$ cat config.mk
export PLATFORM = ihp-sg13g2
export DESIGN_NAME = reg_bus_arbiter
export DESIGN_NICKNAME = d
export VERILOG_FILES = /design/src/rtl/reg_bus_arbiter.sv
export SDC_FILE = /design/constraint.sdc
export NUM_CORES = 1
export LEC_CHECK = 0
export BUFFER_PORTS_ARGS = -buffer_cell sg13g2_buf_2
export CAP_MARGIN = 10
export CORE_MARGIN = 30
export CORE_UTILIZATION = 39
export CTS_CLUSTER_DIAMETER = 30
export DETAILED_ROUTE_END_ITERATION = 6
export PLACE_DENSITY = 0.66
export RECOVER_POWER = 100
export SYNTH_ARGS = -nofsm -noshare
export SYNTH_HDL_FRONTEND = slang
export SYNTH_SLANG_ARGS = --single-unit
$ cat constraint.sdc
create_clock -name clk -period 2.09 [get_ports clk]
set_input_delay 0.418 -clock clk [delete_from_list [all_inputs] [get_ports clk]]
set_output_delay 0.418 -clock clk [all_outputs]
set_load 0.1 [all_outputs]
$ cat src/rtl/reg_bus_arbiter.sv
// Two-port arbiter for a TinyQV-style peripheral register bus: round-robin grant,
// one-cycle writes, reads held until bus_ready or timeout, registered completion strobes.
module reg_bus_arbiter #(
    parameter int ADDR_W  = 6,
    parameter int DATA_W  = 32,
    parameter int TIMEOUT = 15
) (
    input  logic                   clk,
    input  logic                   rstb,
    input  logic                   ena,
    input  logic [1:0]             rq_valid,
    input  logic [1:0]             rq_rw,
    input  logic [1:0][1:0]        rq_width,
    input  logic [1:0][ADDR_W-1:0] rq_addr,
    input  logic [1:0][DATA_W-1:0] rq_wdata,
    output logic [1:0]             rq_done,
    output logic                   rq_err,
    output logic [DATA_W-1:0]      rq_rdata,
    output logic [ADDR_W-1:0]      bus_addr,
    output logic [DATA_W-1:0]      bus_wdata,
    output logic [1:0]             bus_write_n,
    output logic [1:0]             bus_read_n,
    input  logic [DATA_W-1:0]      bus_rdata,
    input  logic                   bus_ready
);

    typedef enum logic [1:0] {IDLE, WRITE, READ, DONE} state_t;

    localparam logic [7:0] TO_LAST = 8'(TIMEOUT - 1);
    localparam logic [1:0] BUS_IDLE = 2'b11;

    state_t     state;
    logic       last_grant;
    logic       grant;
    logic       sel;
    logic [7:0] count;

    // Port chosen if the FSM grants this cycle; a lone requester always wins.
    always_comb begin
        sel = rq_valid[1];
        if (rq_valid == 2'b11) sel = ~last_grant;
    end

    // NOTE: non-blocking assignments so every register sees pre-edge values of the others.
    always_ff @(posedge clk) begin
        if (!rstb) begin
            state       <= IDLE;
            last_grant  <= 1'b1;
            grant       <= 1'b0;
            count       <= '0;
            bus_addr    <= '0;
            bus_wdata   <= '0;
            bus_write_n <= BUS_IDLE;
            bus_read_n  <= BUS_IDLE;
            rq_done     <= 2'b00;
            rq_err      <= 1'b0;
            rq_rdata    <= '0;
        end else if (ena) begin
            case (state)
                IDLE: begin
                    if (rq_valid != 2'b00) begin
                        grant      <= sel;
                        last_grant <= sel;
                        bus_addr   <= rq_addr[sel];
                        bus_wdata  <= rq_wdata[sel];
                        if (rq_width[sel] == 2'b11) begin
                            state   <= DONE;
                            rq_done <= sel ? 2'b10 : 2'b01;
                            rq_err  <= 1'b1;
                        end else if (rq_rw[sel]) begin
                            state       <= WRITE;
                            bus_write_n <= rq_width[sel];
                        end else begin
                            state      <= READ;
                            bus_read_n <= rq_width[sel];
                            count      <= '0;
                        end
                    end
                end
                WRITE: begin
                    bus_write_n <= BUS_IDLE;
                    rq_done     <= grant ? 2'b10 : 2'b01;
                    rq_err      <= 1'b0;
                    state       <= DONE;
                end
                READ: begin
                    if (bus_ready) begin
                        bus_read_n <= BUS_IDLE;
                        rq_rdata   <= bus_rdata;
                        rq_done    <= grant ? 2'b10 : 2'b01;
                        rq_err     <= 1'b0;
                        state      <= DONE;
                    end else if (count == TO_LAST) begin
                        bus_read_n <= BUS_IDLE;
                        rq_rdata   <= '0;
                        rq_done    <= grant ? 2'b10 : 2'b01;
                        rq_err     <= 1'b1;
                        state      <= DONE;
                    end else begin
                        count <= count + 8'd1;
                    end
                end
                DONE: begin
                    rq_done <= 2'b00;
                    rq_err  <= 1'b0;
                    state   <= IDLE;
                end
                default: state <= IDLE;
            endcase
        end
    end

endmodule
==> results of run 1 <==
-- how the worst min path moves through the flow --
stage	endpoint	slack (ps)	depth (start not counted)
after global routing	rq_rdata[13]$_SDFFE_PN0P_	290	3
after floorplan	count[3]$_SDFFE_PN0P_	300	2
after detailed placement	rq_rdata[20]$_SDFFE_PN0P_	290	2
after CTS	rq_rdata[20]$_SDFFE_PN0P_	290	3
after global placement	rq_rdata[20]$_SDFFE_PN0P_	280	2
final	rq_rdata[20]$_SDFFE_PN0P_	290	2
-- cell type report --
cell class	count	area (sq um)	share of cell area
multi-input combinational	402	3540	0.307
inverter	12	70.8	0.00614
clock buffer	17	749	0.0650
sequential	89	4360	0.378
tie	89	646	0.0561
timing repair buffer	262	2120	0.184
clock inverter	7	38.1	0.00331
-- through the flow --
step | cell area (sq um) | power (mW)
final | 11500 | 4.78
after global routing | 11500 | 4.94
after CTS | 11700 | 4.84
after detailed placement | 10900 | 3.14
after global placement | 10900 | 3.12
after floorplan | 9100 | 2.93
-- worst max-delay path: cells and delay by family (launching register included) --
kind                   cells  cell delay (ps)
AOI/OAI and AO/OA          1              100
buffers and inverters      4              580
DFF                        1              220
and+or+nand+nor            2              480
-- Yosys cell counts --
cell type	count	area share
a21o_1	1	0.0015
a21oi_1	127	0.14
a21oi_2	1	0.0017
a221oi_1	4	0.0069
a22oi_1	3	0.0038
and2_1	9	0.0096
and2_2	1	0.0013
and3_1	4	0.0060
and4_1	2	0.0034
buf_1	35	0.030
buf_16	1	0.0054
buf_2	9	0.0096
buf_4	4	0.0069
buf_8	2	0.0056
dfrbpq_1	89	0.52
inv_1	11	0.0071
inv_4	1	0.0013
mux2_1	3	0.0064
nand2_1	116	0.099
nand2b_1	4	0.0043
nand3_1	6	0.0064
nand3b_1	3	0.0045
nand4_1	36	0.046
nor2_1	55	0.047
nor2_2	1	0.0013
nor2b_1	1	0.0011
nor3_1	5	0.0054
nor4_1	1	0.0013
nor4_2	2	0.0051
o21ai_1	12	0.013
or2_1	3	0.0032
or3_1	2	0.0030
tiehi	1	0.00086
-- sequential cells by signal (all words and copies together) (netlist names) --
name / cells
bus_addr: 6
bus_read_n: 2
bus_wdata: 32
bus_write_n: 2
count: 8
grant: 1
last_grant: 1
rq_done: 2
rq_err: 1
rq_rdata: 32
state: 2
-- layer usage --
| metal | GRT usage | up-vias | part of all wire |
|---|---|---|---|
| Metal3 | 0.122 | 78 | 0.47 |
| Metal1 | - | 2524 | - |
| Metal4 | 0.000618 | 0 | 0.019 |
| Metal2 | 0.172 | 2111 | 0.51 |
| Metal5 | 0 | - | 0 |
-- logic make-up after synthesis --
| kind of cell | after synthesis | share of synthesized area |
|---|---|---|
| AO/OA/AOI/OAI | 148 | 0.163 |
| multiplexers | 3 | 0.00643 |
| other | 1 | 0.000857 |
| buffers and inverters | 63 | 0.0658 |
| AND/OR/NAND/NOR | 251 | 0.249 |
| flip-flops | 89 | 0.515 |
-- power breakdown --
part / switching (mW) / internal, mW / total [mW]
Sequential: 0.0288 / 2.40 / 2.43
Combinational: 0.499 / 0.172 / 0.671
Clock: 0.531 / 1.15 / 1.69
Total: 1.06 / 3.72 / 4.78
-- cells in the final DEF, fill, tap and decap left out, drive strengths merged --
cell	count
a21o	1
a21oi	128
a221oi	4
a22oi	3
and2	10
and3	4
and4	2
buf	279
dfrbpq	89
inv	19
mux2	3
nand2	116
nand2b	4
nand3	6
nand3b	3
nand4	36
nor2	56
nor2b	1
nor3	5
nor4	3
o21ai	12
or2	3
or3	2
tiehi	89
==> impl_metrics.ini, run 1 <==
[status]
status = complete, but fails checks
failed_checks = max-fanout violations

[worst_hold_path]
hold_path_class = reg2reg
hp-start = rq_rdata[20]$_SDFFE_PN0P_

[detailed_routing]
first_iter_violations = 251
wl_metal2_mm = 12.0
drt-wirelength-per-cell_um = 26.9
wl_mm = 23.6
drcViolationCount = 0
postRouteAntennaNets = 0
first_pass_iters = 4
wl_metal3_mm = 11.2
drt-vias-per-instance = 5.37
dr_total_vias = 4713
route.metal4.wl_um = 458

[critical_path]
critical_path.startpoint = state[1]$_SDFFE_PN0P_
rr_worst_depth = 7
slowest_stage = nor2_1
critPathCaptureType = flip-flop
r2r_end = rq_rdata[29]$_SDFFE_PN0P_
worstSetupStartpointType = flip-flop
reg2reg_slack_ps = 570
slowest_delay_ps = 320
r2r_start = state[1]$_SDFFE_PN0P_
worstPathRequired_ps = 2250
crit_fanout = 8
cp.arrival_ps = 1680
critPathCapture = rq_rdata[29]$_SDFFE_PN0P_
path_class = reg2reg
crit_top_cell = buf_1
path_cells = buf_1, inv_1, nor2_1, buf_1, buf_1, nand4_1, a21oi_1

[power]
cellPowerDensity_nw_per_um2 = 415
vdd.ir_drop.worst_mv = 3.11
leakage_nw = 641

[placed_design]
io_buffers = 196
dp.cells = 854
place_congestion = 0.620
dp_hpwl_mm = 20.1
dpl_worst_slack_ps = 363

[sta]
max_freq_ghz = 0.658
drv_fanout = 1
slew_headroom = 0.814
setup_viol = 0
tns_ps = 0
whs_ps = 289
rsz0062_at_grt = no
finalMaxSlewViolations = 0
skew_ps = 3.01
worst_slew_pin_slew_ps = 467
hold_viol_final = 0
post-route-period-util = 0.727
fin_crit_ps = 1520
setup_slack_ps = 570

[run]
maxCapViolations = 0

[grt]
grt_pass1_vias = 4907
grt_max_degree = 17
grt_pass1_wl_mm = 34.7
grt_overflow = 0
antenna_found_initial = 0
grtUsageTotal = 0.0723

[floorplan]
nWellTaps = 0
start_util = 0.401
ioPinCount = 197
core_area_sq_um = 21100
die_h_um = 207
rows = 38
fp.dieArea_sq_um = 43000
die_w_um = 207

[synthesis]
synth_seq_cells = 89
netlist_instances = 555
yosysSeqAreaShare = 0.515
synth_cell_types = 33
yosysWarnings = 1
synth_area_per_cell_sq_um = 15.3
synth_area_sq_um = 8460

[finish]
instances_no_fill = 878
post-route-util = 0.546
fill_cells = 1291
drive_gt1_frac = 0.163
syn_to_final_growth_pct = 36.1
diodes = 0
nets = 993

[clock_tree]
cts_made_buffers = 17
cts.sinks = 89
htreeDepth = 4
cts_tree = built
clock-root-buffer = buf_8
clk_latency_ps = 290
postCtsSetupBuffers = 0
cts-hold-fix-buffers = 0
clk_pin_slew_ps = 30
clock_path_buffers = 2
cts_resized = 0
Note: power is estimated with default switching activity, not from simulation.
==> run 2: changes to the inputs <==
Clock period 2.09 ns to 1.4 ns, I/O delays scaled along.
==> impl_metrics.ini, run 2 (same netlist as run 1, synthesis figures left out) <==
[detailed_routing]
route.metal4.wl_um = 369
postRouteAntennaNets = 0
wl_mm = 23.3
dr_total_vias = 4712
first_pass_iters = 4
wl_metal3_mm = 11.0
wl_metal2_mm = 12.0
drt-wirelength-per-cell_um = 26.2
top_layer_used = Metal4
drt-vias-per-instance = 5.29
drcViolationCount = 0
first_iter_violations = 182

[grt]
grt_overflow = 0
grtUsageTotal = 0.0716
antenna_found_initial = 0
grt_max_degree = 17
grt_pass1_wl_mm = 34.3
grt_pass1_vias = 4898

[clock_tree]
clock-root-buffer = buf_8
cts_made_buffers = 17
cts-hold-fix-buffers = 0
htreeDepth = 4
cts_tree = built
clock_path_buffers = 2
clk_pin_slew_ps = 30
clk_latency_ps = 290
cts.sinks = 89

[floorplan]
fp.dieArea_sq_um = 43000
start_util = 0.401
core_area_sq_um = 21100
rows = 38
die_h_um = 207
ioPinCount = 197
die_w_um = 207
nWellTaps = 0

[critical_path]
rr_worst_depth = 6
r2r_end = count[3]$_SDFFE_PN0P_
reg2reg_slack_ps = 100
crit_fanout = 7
worstPathRequired_ps = 1560
worstSetupStartpointType = flip-flop
slowest_stage = nor4_1
r2r_start = state[1]$_SDFFE_PN0P_
critPathCaptureType = flip-flop
slowest_delay_ps = 250
path_buf_inv = 1
path_class = reg2reg
crit_family = simple AND/OR/NAND/NOR gates
path_cells = or2_1, o21ai_1, nor4_1, buf_8, nand4_1, a21oi_1
cp.arrival_ps = 1470
path_depth = 6

[worst_hold_path]
hold_depth = 3
hold_path_class = in2reg
hp-start = bus_rdata[5]
hold_path_end = rq_rdata[5]$_SDFFE_PN0P_

[power]
cellPowerDensity_nw_per_um2 = 610
vdd.ir_drop.worst_mv = 8.84
leakage_nw = 636
total_power_mw = 7.17

[status]
status = complete, but fails checks
failed_checks = max-fanout violations

[sta]
rsz0062_at_grt = no
tns_ps = 0
worst_slew_pin_slew_ps = 464
post-route-period-util = 0.932
skew_ps = 3.07
slew_headroom = 0.815
drv_fanout = 1
hold_viol_final = 0
finalMaxSlewViolations = 0
max_freq_ghz = 0.767
fin_crit_ps = 1300
setup_viol = 0

[finish]
layout_common_cells = buf_1, a21oi_1, buf_2
fin_area_sq_um = 11800
drive_gt1_frac = 0.175
final_common_cell = buf_1
nets = 1006
diodes = 0
syn_to_final_growth_pct = 38.9
top_regs = bus_wdata: 32 flops, rq_rdata: 32 flops, count: 8 flops

[placed_design]
placed_cell_area_sq_um = 11100
io_buffers = 196
place_congestion = 0.621
dp_hpwl_mm = 19.8

[run]
maxCapViolations = 0
[run 2: cell count changes in the layout (fill, tap and decap cells not counted), sizes merged]
cell	delta
buf	+13
[run 2: worst reg2reg max path, stage delays in order, from the launching register on]
cell and delay [ps]:
dfrbpq_1 230, or2_1 180, o21ai_1 170, nor4_1 250
buf_8 140, nand4_1 110, a21oi_1 90
[run 2: cell type report]
| class | count | area (sq um) |
|---|---|---|
| fill | 1256 | 9340 |
| sequential | 89 | 4360 |
| multi-input combinational | 402 | 3530 |
| timing repair buffer | 275 | 2360 |
| clock buffer | 17 | 749 |
| tie | 89 | 646 |
| inverter | 12 | 70.8 |
| clock inverter | 7 | 38.1 |
[run 2: per-layer routing]
| layer | vias up | global-route usage |
|---|---|---|
| Metal4 | 0 | 0 |
| Metal1 | 2552 | - |
| Metal5 | - | 0 |
| Metal3 | 56 | 0.120 |
| Metal2 | 2104 | 0.171 |
[run 2: power breakdown]
group          switching [mW]  internal (mW)
Combinational           0.750          0.291
Clock                   0.788           1.72
Sequential             0.0409           3.58
[run 2: timing repair]
item / in CTS / in global routing
gates resized for setup: 0 / 1
setup buffers: 0 / 1
endpoints found under the setup margin: 0 / 24
[run 2: how the worst max path moves through the flow]
stage,from,endpoint
after floorplan,bus_ready,count[2]$_SDFFE_PN0P_
after global placement,rq_valid[0],count[7]$_SDFFE_PN0P_
after detailed placement,rq_valid[0],bus_addr[1]$_SDFFE_PN0P_
after CTS,count[3]$_SDFFE_PN0P_,rq_rdata[12]$_SDFFE_PN0P_
after global routing,state[0]$_SDFFE_PN0P_,bus_wdata[2]$_SDFFE_PN0P_
final,state[1]$_SDFFE_PN0P_,count[3]$_SDFFE_PN0P_
[run 2: per-stage QoR]
stage / util / hold slack, ps / cells / worst slack [ps]
after detailed placement: 0.526 / 284 / 866 / 23.4
final: 0.557 / 172 / 891 / 95.7
after global placement: 0.526 / 281 / 866 / 64.5
after floorplan: - / 298 / 643 / 198
after CTS: 0.564 / 154 / 890 / 60.1
after global routing: 0.557 / 153 / 891 / 1.09
==> run 3: changes to the inputs <==
==> constraint.sdc (replaced) <==
create_clock -name clk -period 1.4 [get_ports clk]
set_input_delay 0.42 -clock clk [delete_from_list [all_inputs] [get_ports clk]]
set_output_delay 0.42 -clock clk [all_outputs]
set_load 0.1 [all_outputs]
==> impl_metrics.ini, run 3 (same netlist as run 1, synthesis figures left out) <==
[placed_design]
dp.cells = 894
dp_hpwl_mm = 20.6
placed_cell_area_sq_um = 11400
place_congestion = 0.619
io_buffers = 196
dpl_worst_slack_ps = -101

[clock_tree]
cts_made_buffers = 17
clock-root-buffer = buf_8
clk_pin_slew_ps = 30
clk_latency_ps = 290
clock_path_buffers = 2
cts.sinks = 89
htreeDepth = 4
cts_tree = built

[finish]
layout_common_cells = buf_2, a21oi_1, nand2_1
final_common_cell = buf_2
fin_area_sq_um = 12200
top_regs = bus_wdata: 32 flops, rq_rdata: 32 flops, count: 8 flops
instances_no_fill = 920
nets = 1035
drive_gt1_frac = 0.279
syn_to_final_growth_pct = 44.5
diodes = 0

[grt]
grt_pass1_vias = 5072
grt_max_degree = 17
grt_pass1_wl_mm = 35.9
grtUsageTotal = 0.0749
grt_overflow = 0
antenna_found_initial = 0

[detailed_routing]
wl_metal2_mm = 12.7
postRouteAntennaNets = 0
wl_metal3_mm = 11.1
first_pass_iters = 4
first_iter_violations = 216
drcViolationCount = 0
drt-wirelength-per-cell_um = 26.4
wl_mm = 24.2
dr_total_vias = 4881
drt-vias-per-instance = 5.31
route.metal4.wl_um = 435

[floorplan]
nWellTaps = 0
fp.dieArea_sq_um = 43000
rows = 38
ioPinCount = 197
core_area_sq_um = 21100
start_util = 0.401
die_w_um = 207
die_h_um = 207

[worst_hold_path]
hold_path_end = rq_rdata[26]$_SDFFE_PN0P_
hold_path_class = reg2reg
hp-start = rq_rdata[26]$_SDFFE_PN0P_
hold_depth = 2

[sta]
max_freq_ghz = 0.769
fin_crit_ps = 1300
skew_ps = 4.93
setup_viol = 0
post-route-period-util = 0.929
slew_headroom = 0.897
setup_slack_ps = 100
drv_fanout = 1
tns_ps = 0
hold_viol_final = 0
worst_slew_pin_slew_ps = 257
finalMaxSlewViolations = 0

[power]
cellPowerDensity_nw_per_um2 = 595
leakage_nw = 624
vdd.ir_drop.worst_mv = 16.9
total_power_mw = 7.27

[critical_path]
worstSetupStartpointType = flip-flop
r2r_end = count[3]$_SDFFE_PN0P_
critPathCaptureType = flip-flop
worstPathRequired_ps = 1570
rr_worst_depth = 8
cp.arrival_ps = 1470
reg2reg_slack_ps = 100
r2r_start = state[1]$_SDFFE_PN0P_
path_class = reg2reg
crit_fanout = 8

[status]
status = complete, but fails checks
failed_checks = max-fanout violations

[run]
maxCapViolations = 0
-- run 3: metal layers --
metal,share of wire,track usage
Metal2,0.52,0.182
Metal3,0.46,0.123
Metal4,0.018,0.000721
Metal5,0,0
-- run 3: repair_timing --
item                                    4_1_cts  5_1_grt
hold buffers                                  0        0
resized for setup                             1        6
pin swaps                                     2        4
endpoints found under the setup margin       26       43
setup buffers                                 1        1
-- run 3: worst max-delay path by stage --
stage                               start                   endpoint  slack, ps  cells past startpoint
CTS                 count[1]$_SDFFE_PN0P_      count[3]$_SDFFE_PN0P_         20                      7
detailed placement            rq_valid[1]      count[3]$_SDFFE_PN0P_       -100                      7
global route        state[1]$_SDFFE_PN0P_  bus_wdata[7]$_SDFFE_PN0P_         -6                     10
floorplan                       bus_ready      count[2]$_SDFFE_PN0P_         60                      7
global placement              rq_valid[0]  bus_wdata[1]$_SDFFE_PN0P_        -80                     10
finish              state[1]$_SDFFE_PN0P_      count[3]$_SDFFE_PN0P_        100                      8
-- run 3: worst max-delay path, cell delays in order, from the launching register on --
cell and delay (ps):
dfrbpq_1 250, or2_2 200, nor4_2 100, a221oi_1 70, buf_1 100, nor4_2 120, buf_8 120, nand4_1 130
a21oi_1 90
-- run 3: final cells by class --
cell class | count | area [sq um]
clock buffers | 17 | 749
fillers | 1198 | 8870
inverters | 12 | 70.8
tie cells | 89 | 646
clock inverters | 7 | 38.1
flip-flops and latches | 89 | 4360
multi-input cells | 402 | 3560
repair buffers | 304 | 2810
-- run 3: per-stage QoR --
step / utilization / hold slack, ps
final: 0.580 / 291
after detailed placement: 0.540 / 286
after floorplan: - / 298
after global routing: 0.580 / 302
after global placement: 0.539 / 282
after CTS: 0.577 / 291
-- run 3: where the power goes --
group          switching [mW]  internal, mW
sequential             0.0460          3.58
combinational           0.764         0.361
clock                   0.800          1.72
total                    1.61          5.66
